**src/rtl/voltmeter_pkg.sv**
```systemverilog
// Shared widths, FSM state encoding and the shift-add-3 step for the
// averaging voltmeter.
package voltmeter_pkg;

  localparam int SAMPLE_W = 12;
  localparam int MV_W     = 13;
  localparam int BCD_W    = 16;
  localparam int PROD_W   = 25;

  typedef enum logic [1:0] {
    ACCUM   = 2'd0,
    SCALE   = 2'd1,
    CONVERT = 2'd2,
    DONE    = 2'd3
  } state_t;

  // One double-dabble step: correct every digit >= 5, then shift in the next binary bit.
  function automatic logic [BCD_W-1:0] bcd_shift(input logic [BCD_W-1:0] bcd,
                                                 input logic             bit_in);
    logic [BCD_W-1:0] adj;
    adj = bcd;
    for (int d = 0; d < BCD_W / 4; d++) begin
      if (adj[d*4 +: 4] >= 4'd5) adj[d*4 +: 4] = adj[d*4 +: 4] + 4'd3;
    end
    return (adj << 1) | BCD_W'(bit_in);
  endfunction

endpackage

```
**src/rtl/bin2bcd_seq.sv**
```systemverilog
// Iterative binary-to-BCD converter, one bit per clock, MSB first.
// done is high in the cycle whose closing edge shifts in the final bit.
module bin2bcd_seq
  import voltmeter_pkg::*;
(
  input  logic             clk,
  input  logic             rst,
  input  logic             start,
  input  logic [MV_W-1:0]  bin,
  output logic             done,
  output logic [BCD_W-1:0] bcd
);

  logic [MV_W-1:0]  shreg;
  logic [BCD_W-1:0] bcd_q;
  logic [3:0]       cnt;

  // start while idle loads the operand and already consumes its MSB
  always_ff @(posedge clk or posedge rst) begin
    if (rst) begin
      shreg <= '0;
      bcd_q <= '0;
      cnt   <= '0;
    end else if (start && (cnt == 4'd0)) begin
      bcd_q <= bcd_shift('0, bin[MV_W-1]);
      shreg <= bin << 1;
      cnt   <= 4'(MV_W - 1);
    end else if (cnt != 4'd0) begin
      bcd_q <= bcd_shift(bcd_q, shreg[MV_W-1]);
      shreg <= shreg << 1;
      cnt   <= cnt - 4'd1;
    end
  end

  assign done = (cnt == 4'd1);
  assign bcd  = bcd_q;

endmodule

```
**src/rtl/voltage_averager_bcd.sv**
```systemverilog
// Averages 2^AVG_LOG2 ADC samples, scales to millivolts and presents the
// result in binary and as four BCD digits.
module voltage_averager_bcd
  import voltmeter_pkg::*;
#(
  parameter int AVG_LOG2 = 4,
  parameter int VREF_MV  = 5000
) (
  input  logic                MAX10_CLK1_50,
  input  logic                reset,
  input  logic                sample_valid,
  input  logic [SAMPLE_W-1:0] sample_data,
  output logic [MV_W-1:0]     mv_value,
  output logic [BCD_W-1:0]    bcd_value,
  output logic                result_valid,
  output logic                busy,
  output logic                overrun
);

  localparam int ACC_W = SAMPLE_W + AVG_LOG2;

  state_t              state, state_next;
  logic [ACC_W-1:0]    acc;
  logic [ACC_W-1:0]    sum;
  logic [AVG_LOG2-1:0] cnt;
  logic [SAMPLE_W-1:0] avg;
  logic [MV_W-1:0]     mv;
  logic [MV_W-1:0]     mv_next;
  logic [PROD_W-1:0]   prod;
  logic                accept;
  logic                last_sample;
  logic                conv_start;
  logic                conv_done;
  logic [BCD_W-1:0]    conv_bcd;

  assign accept      = sample_valid && (state == ACCUM);
  assign last_sample = accept && (cnt == '1);
  assign sum         = acc + ACC_W'(sample_data);
  assign prod        = PROD_W'(avg) * PROD_W'(VREF_MV);
  assign mv_next     = MV_W'(prod >> SAMPLE_W);

  always_comb begin
    state_next = state;
    conv_start = 1'b0;
    busy       = 1'b1;
    case (state)
      ACCUM: begin
        busy = 1'b0;
        if (last_sample) state_next = SCALE;
      end
      SCALE:   state_next = CONVERT;
      CONVERT: begin
        conv_start = 1'b1;
        if (conv_done) state_next = DONE;
      end
      DONE:    state_next = ACCUM;
      default: state_next = ACCUM;
    endcase
  end

  always_ff @(posedge MAX10_CLK1_50 or posedge reset) begin
    if (reset) begin
      state <= ACCUM;
    end else begin
      state <= state_next;
    end
  end

  // The window-completing sample is folded into avg directly, never stored in acc.
  always_ff @(posedge MAX10_CLK1_50 or posedge reset) begin
    if (reset) begin
      acc <= '0;
      cnt <= '0;
      avg <= '0;
      mv  <= '0;
    end else begin
      if (accept) begin
        if (last_sample) begin
          avg <= SAMPLE_W'(sum >> AVG_LOG2);
          acc <= '0;
          cnt <= '0;
        end else begin
          acc <= sum;
          cnt <= cnt + 1'b1;
        end
      end
      if (state == SCALE) mv <= mv_next;
    end
  end

  always_ff @(posedge MAX10_CLK1_50 or posedge reset) begin
    if (reset) begin
      mv_value     <= '0;
      bcd_value    <= '0;
      result_valid <= 1'b0;
      overrun      <= 1'b0;
    end else begin
      result_valid <= (state == DONE);
      overrun      <= sample_valid && (state != ACCUM);
      if (state == DONE) begin
        mv_value  <= mv;
        bcd_value <= conv_bcd;
      end
    end
  end

  bin2bcd_seq u_bin2bcd (
    .clk   (MAX10_CLK1_50),
    .rst   (reset),
    .start (conv_start),
    .bin   (mv),
    .done  (conv_done),
    .bcd   (conv_bcd)
  );

endmodule

```
**config.mk**
```make
export PLATFORM = asap7
export DESIGN_NAME = voltage_averager_bcd
export DESIGN_NICKNAME = d
export VERILOG_FILES = /design/src/rtl/voltmeter_pkg.sv /design/src/rtl/bin2bcd_seq.sv /design/src/rtl/voltage_averager_bcd.sv
export SDC_FILE = /design/constraint.sdc
export NUM_CORES = 1
export LEC_CHECK = 0
export BUFFER_PORTS_ARGS = -buffer_cell BUFx2_ASAP7_75t_R
export CAP_MARGIN = 20
export CORE_MARGIN = 0.5
export CORE_UTILIZATION = 45
export CORNER = WC
export DETAILED_ROUTE_END_ITERATION = 8
export GPL_TIMING_DRIVEN = 0
export PLACE_DENSITY = 0.67
export SYNTH_ARGS = -nofsm -noshare
export SYNTH_HDL_FRONTEND = slang
export SYNTH_SLANG_ARGS = --single-unit
export TNS_END_PERCENT = 50
```
**constraint.sdc**
```tcl
# times in ps, capacitances in fF
create_clock -name MAX10_CLK1_50 -period 1080 [get_ports MAX10_CLK1_50]
set_input_delay 216 -clock MAX10_CLK1_50 [delete_from_list [all_inputs] [get_ports MAX10_CLK1_50]]
set_output_delay 216 -clock MAX10_CLK1_50 [all_outputs]
set_load 10 [all_outputs]
```
==> results.yml, run 1 <==
status:
  status: "complete, no violations"
timing:
  max_freq_mhz: 969.9
  layout_min_cycle_time_ps: 1031
  clock_skew_ps: 8.814
  hold_viol_final: 0
  slew_headroom_pct: 40.34
  worstMarginPinSlew_ps: 190.9
  maxSlewViolCount: 0
  setup_violations: 0
  min_period_over_period_pct: 95.47
cts:
  cts_buffers: 9
  cts_root_buf: "BUFx4"
  clock_latency_ps: 100
  htree_num_levels: 3
  cts_sinks: 110
  ctsHoldBuffers: 0
  postCtsResizedCells: 0
  tritoncts: "built"
  path_clk_slew_ps: 49
  clock_path_buffers: 2
floorplan:
  die_w_um: 16.42
  initial_core_util_pct: 46.15
  core_area_um2: 231.9
  die_height_um: 16.42
  rows: 56
  ioPinCount: 47
  die-area_um2: 269.6
drt:
  postRouteAntennaNets: 0
  routed_wirelength_um: 1768
  first_iter_violations: 127
  dr_wl_m3_um: 903
  drt-pass1-iter-count: 3
  viasPerCell: 6.506
  route.m4.wl_um: 103
  m2Wirelength_um: 730
  drc: 0
  vias: 6896
  wire_per_inst_um: 1.668
synth:
  synth_ff_type: "DFFASRHQNx1"
  syn_area_um2: 107.0
  yosysSeqAreaShare_pct: 38.97
  synth_cells: 768
  yosysWarnings: 1
  synth_top_area_share_pct: 38.97
  yosys.area.top_type: "DFFASRHQNx1"
  ys_top_cells_by_area: "DFFASRHQNx1, NAND2x1, OA21x2"
  synth.distinct_cells: 42
  syn_area_per_cell_um2: 0.1393
  ys_ff_latch: 110
  async_reset_ff_share_pct: 100.0
layout:
  finalNetCount: 985
  drive_gt1_share_pct: 34.28
  final_area_um2: 121.7
  stdcell_count: 1060
  n_antenna_cell: 0
  synthToLayoutAreaGrowth_pct: 13.69
grt:
  grt_pass1_vias: 6289
  grt_pass1_wl_um: 2958
  grt_overflow: 0
  grt_max_degree: 41
  grt_util_all_layers_pct: 8.401
placed_design:
  port-buffer-count: 46
  hpwl_um: 1392
  place.gp.congestion: 0.5536
  placed_cells: 1038
  placed_area_um2: 119.4
flow_run:
  maxCapViolations: 0
setup_path:
  cp.arrival_ps: 1127
  cp-start-kind: "flop"
  critPathKind: "reg -> reg"
  required_ps: 1176
  cp-end-kind: "flop"
  worstPathMaxFanout: 6
worst_hold_path:
  hold_class: "reg -> reg"
[final cells by class]
| type | instances | area [µm²] |
|---|---|---|
| clock buffer | 11 | 1.196 |
| buffer | 41 | 3.324 |
| multi-input combinational | 502 | 56.86 |
| tie | 110 | 4.811 |
| fill | 1210 | 110.2 |
| sequential | 110 | 41.70 |
| timing repair buffer | 56 | 5.001 |
| tap | 112 | 3.266 |
| clock inverter | 4 | 0.3791 |
| inverter | 114 | 5.118 |
[registers in the layout (all words and copies together) (netlist names)]
signal	flops
result_valid	1
cnt	4
u_bin2bcd.bcd	16
u_bin2bcd.shreg	12
mv_value	13
state	2
bcd_value	16
overrun	1
acc	16
mv	13
u_bin2bcd.cnt	4
avg	12
[repair_timing]
item / CTS / global route
endpoints found under the setup margin: 2 / 5
pin swaps: 1 / 2
setup buffers: 1 / 6
[per-stage QoR]
step,utilization (%),hold slack (ps),setup slack [ps],setup TNS (ps)
2_1_floorplan,-,79.07,84.39,0
3_3_place_gp,51.06,82.80,-9.745,-13.40
3_5_place_dp,51.49,83.07,-6.166,-6.440
4_1_cts,52.20,83.34,5.601,0
5_1_grt,52.46,86.73,-1.459,-1.459
6_report,52.46,84.37,48.97,0
[worst max-delay path, stage by stage (launching register included)]
cell and delay [ps]:
DFFASRHQNx1 149, FAx1 86, BUFx3 44, XOR2x2 45, FAx1 109, XNOR2x2 59
FAx1 92, INVx1 39, FAx1 52, INVx1 28, MAJx2 49, MAJx2 48
OA211x2 53, AO21x1 38, AO32x1 54, OA211x2 54, BUFx6f 27
[layout by cell type, fill, tap and decap left out, drive strengths merged]
| master | count |
|---|---|
| INV | 118 |
| DFFASRHQN | 110 |
| TIEHI | 110 |
| BUF | 108 |
| NAND2 | 82 |
| OA21 | 61 |
| AO21 | 51 |
| XNOR2 | 39 |
| AND2 | 30 |
| AND3 | 28 |
| OR3 | 26 |
| FA | 26 |
| OA211 | 24 |
| XOR2 | 22 |
| OAI21 | 22 |
| NOR2 | 18 |
| MAJ | 17 |
| OR2 | 14 |
| AO32 | 9 |
| OAI22 | 6 |
| AOI221 | 5 |
| AOI21 | 4 |
| AO22 | 3 |
| AND4 | 3 |
| AO221 | 3 |
| NOR3 | 2 |
| AOI211 | 2 |
| NAND3 | 1 |
| OA31 | 1 |
| OR5 | 1 |
| OR4 | 1 |
| AND5 | 1 |
[cells by family after synthesis]
family,count (synthesis),synth area share (%)
buf+inv,155,7.848
fa+ha+maj,43,7.045
flops,110,38.97
other cells,1,0.04088
simple gates,207,17.44
compound gates,191,19.50
xor+xnor,61,9.157
[metal layers]
layer | track usage (%) | part of all wire [%]
M7 | 0 | 0
M6 | 0 | 0
M5 | 1.621 | 1.7
M4 | 2.039 | 5.8
M3 | 17.05 | 51
M2 | 20.47 | 41
[Yosys cell counts, types with 4 or more instances]
library cell  instances
XNOR2x2              38
NOR2x1               17
OAI22x1               6
MAJx2                17
AND2x2               30
OA211x2              24
XOR2x2               22
OR3x1                26
INVx1               112
FAx1                 26
BUFx3                 5
NAND2x1              82
AOI221x1              5
AO21x1               51
BUFx2                34
OAI21x1              22
DFFASRHQNx1         110
OR2x2                13
AOI21x1               4
AO32x1                9
OA21x2               61
AND3x1               26
[path summary, 6_finish.rpt]
check / to / slack (ps) / startpoint / cells after the start
min: acc[8]$_DFFE_PP0P_ / 84 / acc[8]$_DFFE_PP0P_ / 1
max in group asynchronous: mv[4]$_DFFE_PP0P_ / 806 / reset / 4
min in group asynchronous: acc[6]$_DFFE_PP0P_ / 127 / reset / 2
max reg2reg: mv[12]$_DFFE_PP0P_ / 49 / avg[6]$_DFFE_PP0P_ / 16
max: mv[12]$_DFFE_PP0P_ / 49 / avg[6]$_DFFE_PP0P_ / 16
min reg2reg: acc[8]$_DFFE_PP0P_ / 84 / acc[8]$_DFFE_PP0P_ / 1
Power of run 1 is not shown: default switching activity piles up to over one toggle a cycle in this logic, so the estimate is an artifact.
==> run 2: changes to the inputs <==
--- a/config.mk
+++ b/config.mk
@@ -12,6 +12,7 @@
 export CORNER = WC
 export DETAILED_ROUTE_END_ITERATION = 8
 export GPL_TIMING_DRIVEN = 0
+export HOLD_SLACK_MARGIN = 15.0
 export PLACE_DENSITY = 0.67
 export SYNTH_ARGS = -nofsm -noshare
 export SYNTH_HDL_FRONTEND = slang
==> constraint.sdc (replaced) <==
# times in ps, capacitances in fF
create_clock -name MAX10_CLK1_50 -period 1270 [get_ports MAX10_CLK1_50]
set_input_delay 254 -clock MAX10_CLK1_50 [delete_from_list [all_inputs] [get_ports MAX10_CLK1_50]]
set_output_delay 254 -clock MAX10_CLK1_50 [all_outputs]
set_load 10 [all_outputs]
==> run 2 against run 1 <==
Fmax is 4.6% lower. Critical path depth rose by 1. Final cell count is 0.66% lower. Worst setup slack better by 140 ps. Global-route usage unchanged. Register-to-register slack gained 140 ps.
==> results.yml, run 2 (same netlist as run 1, synthesis figures left out) <==
status:
  status: "complete, no violations"
floorplan:
  initial_core_util_pct: 46.15
  die_height_um: 16.42
  core_area_um2: 231.9
  rows: 56
  die_w_um: 16.42
  ioPinCount: 47
  die-area_um2: 269.6
setup_path:
  crit_chain: "FAx1 -> INVx1 -> NOR2x1 -> XNOR2x2 -> FAx1 -> INVx1 -> FAx1 -> INVx1 -> FAx1 -> INVx1 -> MAJx2 -> MAJx2 -> OA211x2 -> AO21x1 -> AO32x1 -> OA211x2 -> BUFx6f"
  cp.arrival_ps: 1177
  crit_cells: 17
  worstPathMaxFanout: 7
  crit_buf_inv: 5
  cp-start-kind: "flop"
  crit_family: "adder cells"
  crit_end: "mv[12]$_DFFE_PP0P_"
  r2r_cells: 17
  cp-end-kind: "flop"
  regToRegSetupSlack_ps: 189
  r2r_start: "avg[4]$_DFFE_PP0P_"
  critPathLaunch: "avg[4]$_DFFE_PP0P_"
  critPathKind: "reg -> reg"
  reg2reg_to: "mv[12]$_DFFE_PP0P_"
  crit_path_top_delay_cell: "FAx1"
  required_ps: 1366
  critPathMaxStageDelay_ps: 184
timing:
  min_period_over_period_pct: 85.14
  max_freq_mhz: 924.9
  worstMarginPinSlew_ps: 190.4
  clock_skew_ps: 8.772
  setup_violations: 0
  layout_min_cycle_time_ps: 1081
  maxSlewViolCount: 0
  rsz0062_at_grt: "no"
  tns_ps: 0
  hold_viol_final: 0
  slew_headroom_pct: 40.50
placed_design:
  placed_cells: 1038
  place.gp.congestion: 0.5536
  hpwl_um: 1392
  port-buffer-count: 46
  placed_area_um2: 119.4
layout:
  stdcell_count: 1053
  finalNetCount: 978
  layout_common_cells: "INVx1, DFFASRHQNx1, TIEHIx1, NAND2x1, BUFx2"
  mostFrequentLayoutCell: "INVx1"
  drive_gt1_share_pct: 33.79
  n_antenna_cell: 0
  synthToLayoutAreaGrowth_pct: 13.05
  final_area_um2: 121.0
drt:
  postRouteAntennaNets: 0
  first_iter_violations: 132
  wire_per_inst_um: 1.674
  drc: 0
  viasPerCell: 6.473
  routed_wirelength_um: 1763
  vias: 6816
  drt-pass1-iter-count: 3
grt:
  grt_pass1_wl_um: 2958
  grt_max_degree: 41
  grt_pass1_vias: 6286
  grt_util_all_layers_pct: 8.401
  grt_overflow: 0
cts:
  cts_root_buf: "BUFx4"
  cts_buffers: 9
  post-cts-setup-buffer-count: 0
  clock_path_buffers: 2
  cts_sinks: 110
  tritoncts: "built"
  htree_num_levels: 3
  ctsHoldBuffers: 0
  path_clk_slew_ps: 49
  postCtsResizedCells: 0
  clock_latency_ps: 100
worst_hold_path:
  hold_class: "reg -> reg"
flow_run:
  maxCapViolations: 0
[run 2: layout make-up]
type,count,area [µm²]
well taps,112,3.266
repair buffers,49,4.316
inverters,114,5.118
fillers,1204,110.9
multi-input cells,502,56.86
plain buffers,41,3.324
clock buffers,11,1.196
flip-flops and latches,110,41.70
tie cells,110,4.811
clock inverters,4,0.3791
[run 2: worst min-delay path by stage]
stage / startpoint / slack (ps) / endpoint / cells after the start
floorplan: acc[8]$_DFFE_PP0P_ / 79 / acc[8]$_DFFE_PP0P_ / 1
global placement: acc[8]$_DFFE_PP0P_ / 83 / acc[8]$_DFFE_PP0P_ / 1
detailed placement: acc[8]$_DFFE_PP0P_ / 83 / acc[8]$_DFFE_PP0P_ / 1
CTS: acc[8]$_DFFE_PP0P_ / 83 / acc[8]$_DFFE_PP0P_ / 1
global route: acc[8]$_DFFE_PP0P_ / 87 / acc[8]$_DFFE_PP0P_ / 1
finish: acc[8]$_DFFE_PP0P_ / 84 / acc[8]$_DFFE_PP0P_ / 1
[run 2: stage by stage]
step / worst slack, ps / util [%] / hold slack (ps)
after floorplan: 236.4 / - / 79.07
after global placement: 159.0 / 51.06 / 82.80
after detailed placement: 156.4 / 51.49 / 83.07
after CTS: 173.9 / 52.17 / 83.34
after global routing: 125.6 / 52.17 / 86.73
final: 188.8 / 52.17 / 84.22
[run 2: worst reg2reg max path: stages, from the launching register on]
cell and delay [ps]:
DFFASRHQNx1 152, FAx1 186, INVx1 67, NOR2x1 40, XNOR2x2 53, FAx1 62
INVx1 31, FAx1 55, INVx1 33, FAx1 47, INVx1 29, MAJx2 49
MAJx2 48, OA211x2 53, AO21x1 38, AO32x1 54, OA211x2 54, BUFx6f 27
[run 2: per-layer routing]
layer | up-vias | wire length [µm] | track usage, %
M1 | 2675 | - | -
M2 | 3865 | 740 | 20.47
M3 | 249 | 895 | 17.05
M4 | 27 | 97 | 2.039
M5 | 0 | 30 | 1.621
M6 | 0 | 0 | 0
M7 | - | 0 | 0
Power of run 2 is left out for the same reason.
==> run 3: changes to the inputs <==
--- a/config.mk
+++ b/config.mk
@@ -7,13 +7,15 @@
 export LEC_CHECK = 0
 export BUFFER_PORTS_ARGS = -buffer_cell BUFx2_ASAP7_75t_R
 export CAP_MARGIN = 20
+export CELL_PAD_IN_SITES_DETAIL_PLACEMENT = 2
+export CELL_PAD_IN_SITES_GLOBAL_PLACEMENT = 2
 export CORE_MARGIN = 0.5
 export CORE_UTILIZATION = 45
 export CORNER = WC
 export DETAILED_ROUTE_END_ITERATION = 8
 export GPL_TIMING_DRIVEN = 0
 export HOLD_SLACK_MARGIN = 15.0
-export PLACE_DENSITY = 0.67
+export PLACE_DENSITY = 0.9
 export SYNTH_ARGS = -nofsm -noshare
 export SYNTH_HDL_FRONTEND = slang
 export SYNTH_SLANG_ARGS = --single-unit
==> run 3 against run 2 <==
Final area rose by 0.22%. Hold slack got worse by 1.8 ps. Via count is 3.3% higher. Sequential share of layout area down 0.075 points. Utilization is 0.11 points higher. Clock-buffer cell count unchanged. Wire length up 20%. Fmax fell by 2.0%. Clock skew up 0.27 ps. Non-clock buffer count stayed put.
==> results.yml, run 3 (same netlist as run 1, synthesis figures left out) <==
cts:
  ctsHoldBuffers: 0
  post-cts-setup-buffer-count: 0
  cts_root_buf: "BUFx4"
  htree_num_levels: 3
  clock_latency_ps: 100
  clock_path_buffers: 2
  path_clk_slew_ps: 45
  cts_sinks: 110
  cts_buffers: 9
  postCtsResizedCells: 0
  tritoncts: "built"
grt:
  grt_util_all_layers_pct: 10.05
  grt_pass1_wl_um: 3486
  grt_pass1_vias: 7070
  grt_max_degree: 35
  grt_overflow: 0
timing:
  maxSlewViolCount: 0
  slew_headroom_pct: 34.76
  hold_viol_final: 0
  max_freq_mhz: 906.0
  tns_ps: 0
  worstMarginPinSlew_ps: 208.8
  layout_min_cycle_time_ps: 1104
  holdWs_ps: 82.39
  clock_skew_ps: 9.037
  min_period_over_period_pct: 86.91
  setup_violations: 0
  rsz0062_at_grt: "no"
flow_run:
  maxCapViolations: 0
drt:
  postRouteAntennaNets: 0
  m2Wirelength_um: 816
  dr_wl_m3_um: 1170
  drc: 0
  viasPerCell: 6.692
  wire_per_inst_um: 2.006
  routed_wirelength_um: 2110
  route.m4.wl_um: 90
  drt-pass1-iter-count: 3
  first_iter_violations: 199
  vias: 7040
layout:
  n_antenna_cell: 0
  final.fill_count: 1603
  stdcell_count: 1052
  layout_common_cells: "INVx1, DFFASRHQNx1, TIEHIx1, NAND2x1, BUFx2"
  drive_gt1_share_pct: 33.72
  finalNetCount: 978
  synthToLayoutAreaGrowth_pct: 13.30
  utilization_pct: 52.28
  mostFrequentLayoutCell: "INVx1"
setup_path:
  required_ps: 1369
  worstPathMaxFanout: 7
  r2r_start: "avg[4]$_DFFE_PP0P_"
  critPathKind: "reg -> reg"
  cp.arrival_ps: 1203
  crit_end: "mv[12]$_DFFE_PP0P_"
  r2r_cells: 17
  critPathLaunch: "avg[4]$_DFFE_PP0P_"
  cp-end-kind: "flop"
  regToRegSetupSlack_ps: 166
  cp-start-kind: "flop"
  reg2reg_to: "mv[12]$_DFFE_PP0P_"
floorplan:
  die-area_um2: 269.6
  core_area_um2: 231.9
  rows: 56
  initial_core_util_pct: 46.15
  die_height_um: 16.42
  die_w_um: 16.42
  ioPinCount: 47
placed_design:
  hpwl_um: 1675
  placed_cells: 1038
  port-buffer-count: 46
  place.gp.congestion: 0.5422
worst_hold_path:
  hold_class: "reg -> reg"
status:
  status: "complete, no violations"
==> run 3: metal layers <==
layer  up-vias  global-route usage (%)  share of wire [%]
M1        2673                       -                  -
M2        4108                   22.56                 39
M3         222                   22.77                 55
M4          37                   1.315                4.3
M5           0                   1.988                1.5
M6           0                       0                  0
M7           -                       0                  0
==> run 3: cell type report <==
class	instances	area, µm²	area share (%)
buffer	41	3.324	2.742
clock buffer	11	1.298	1.070
clock inverter	3	0.5395	0.4450
inverter	114	5.118	4.221
multi-input combinational	502	56.86	46.90
sequential	110	41.70	34.40
tap	112	3.266	2.694
tie	110	4.811	3.969
timing repair buffer	49	4.316	3.560
==> run 3: worst min path at each step <==
stage                       startpoint                  to  cells past startpoint
detailed placement  acc[8]$_DFFE_PP0P_  acc[8]$_DFFE_PP0P_                      1
finish              acc[8]$_DFFE_PP0P_  acc[8]$_DFFE_PP0P_                      1
global placement    acc[8]$_DFFE_PP0P_  acc[8]$_DFFE_PP0P_                      1
global route        acc[8]$_DFFE_PP0P_  acc[8]$_DFFE_PP0P_                      1
CTS                 acc[8]$_DFFE_PP0P_  acc[8]$_DFFE_PP0P_                      1
floorplan           acc[8]$_DFFE_PP0P_  acc[8]$_DFFE_PP0P_                      1
==> run 3: worst max-delay path: stages (launching register included) <==
cell	delay [ps]
DFFASRHQNx1	151
FAx1	199
INVx1	70
NOR2x1	42
XNOR2x2	53
FAx1	64
INVx1	31
FAx1	59
INVx1	35
FAx1	48
INVx1	29
MAJx2	49
MAJx2	48
OA211x2	52
AO21x1	38
AO32x1	53
OA211x2	54
BUFx6f	27
==> run 3: per-stage QoR <==
| step | worst slack [ps] | area [µm²] |
|---|---|---|
| 6_report | 166.3 | 121.2 |
| 5_1_grt | 114.9 | 121.2 |
| 4_1_cts | 156.1 | 121.2 |
| 3_5_place_dp | 147.4 | 119.4 |
| 3_3_place_gp | 158.5 | 118.4 |
| 2_1_floorplan | 236.4 | 111.8 |
Power of run 3 is left out for the same reason.
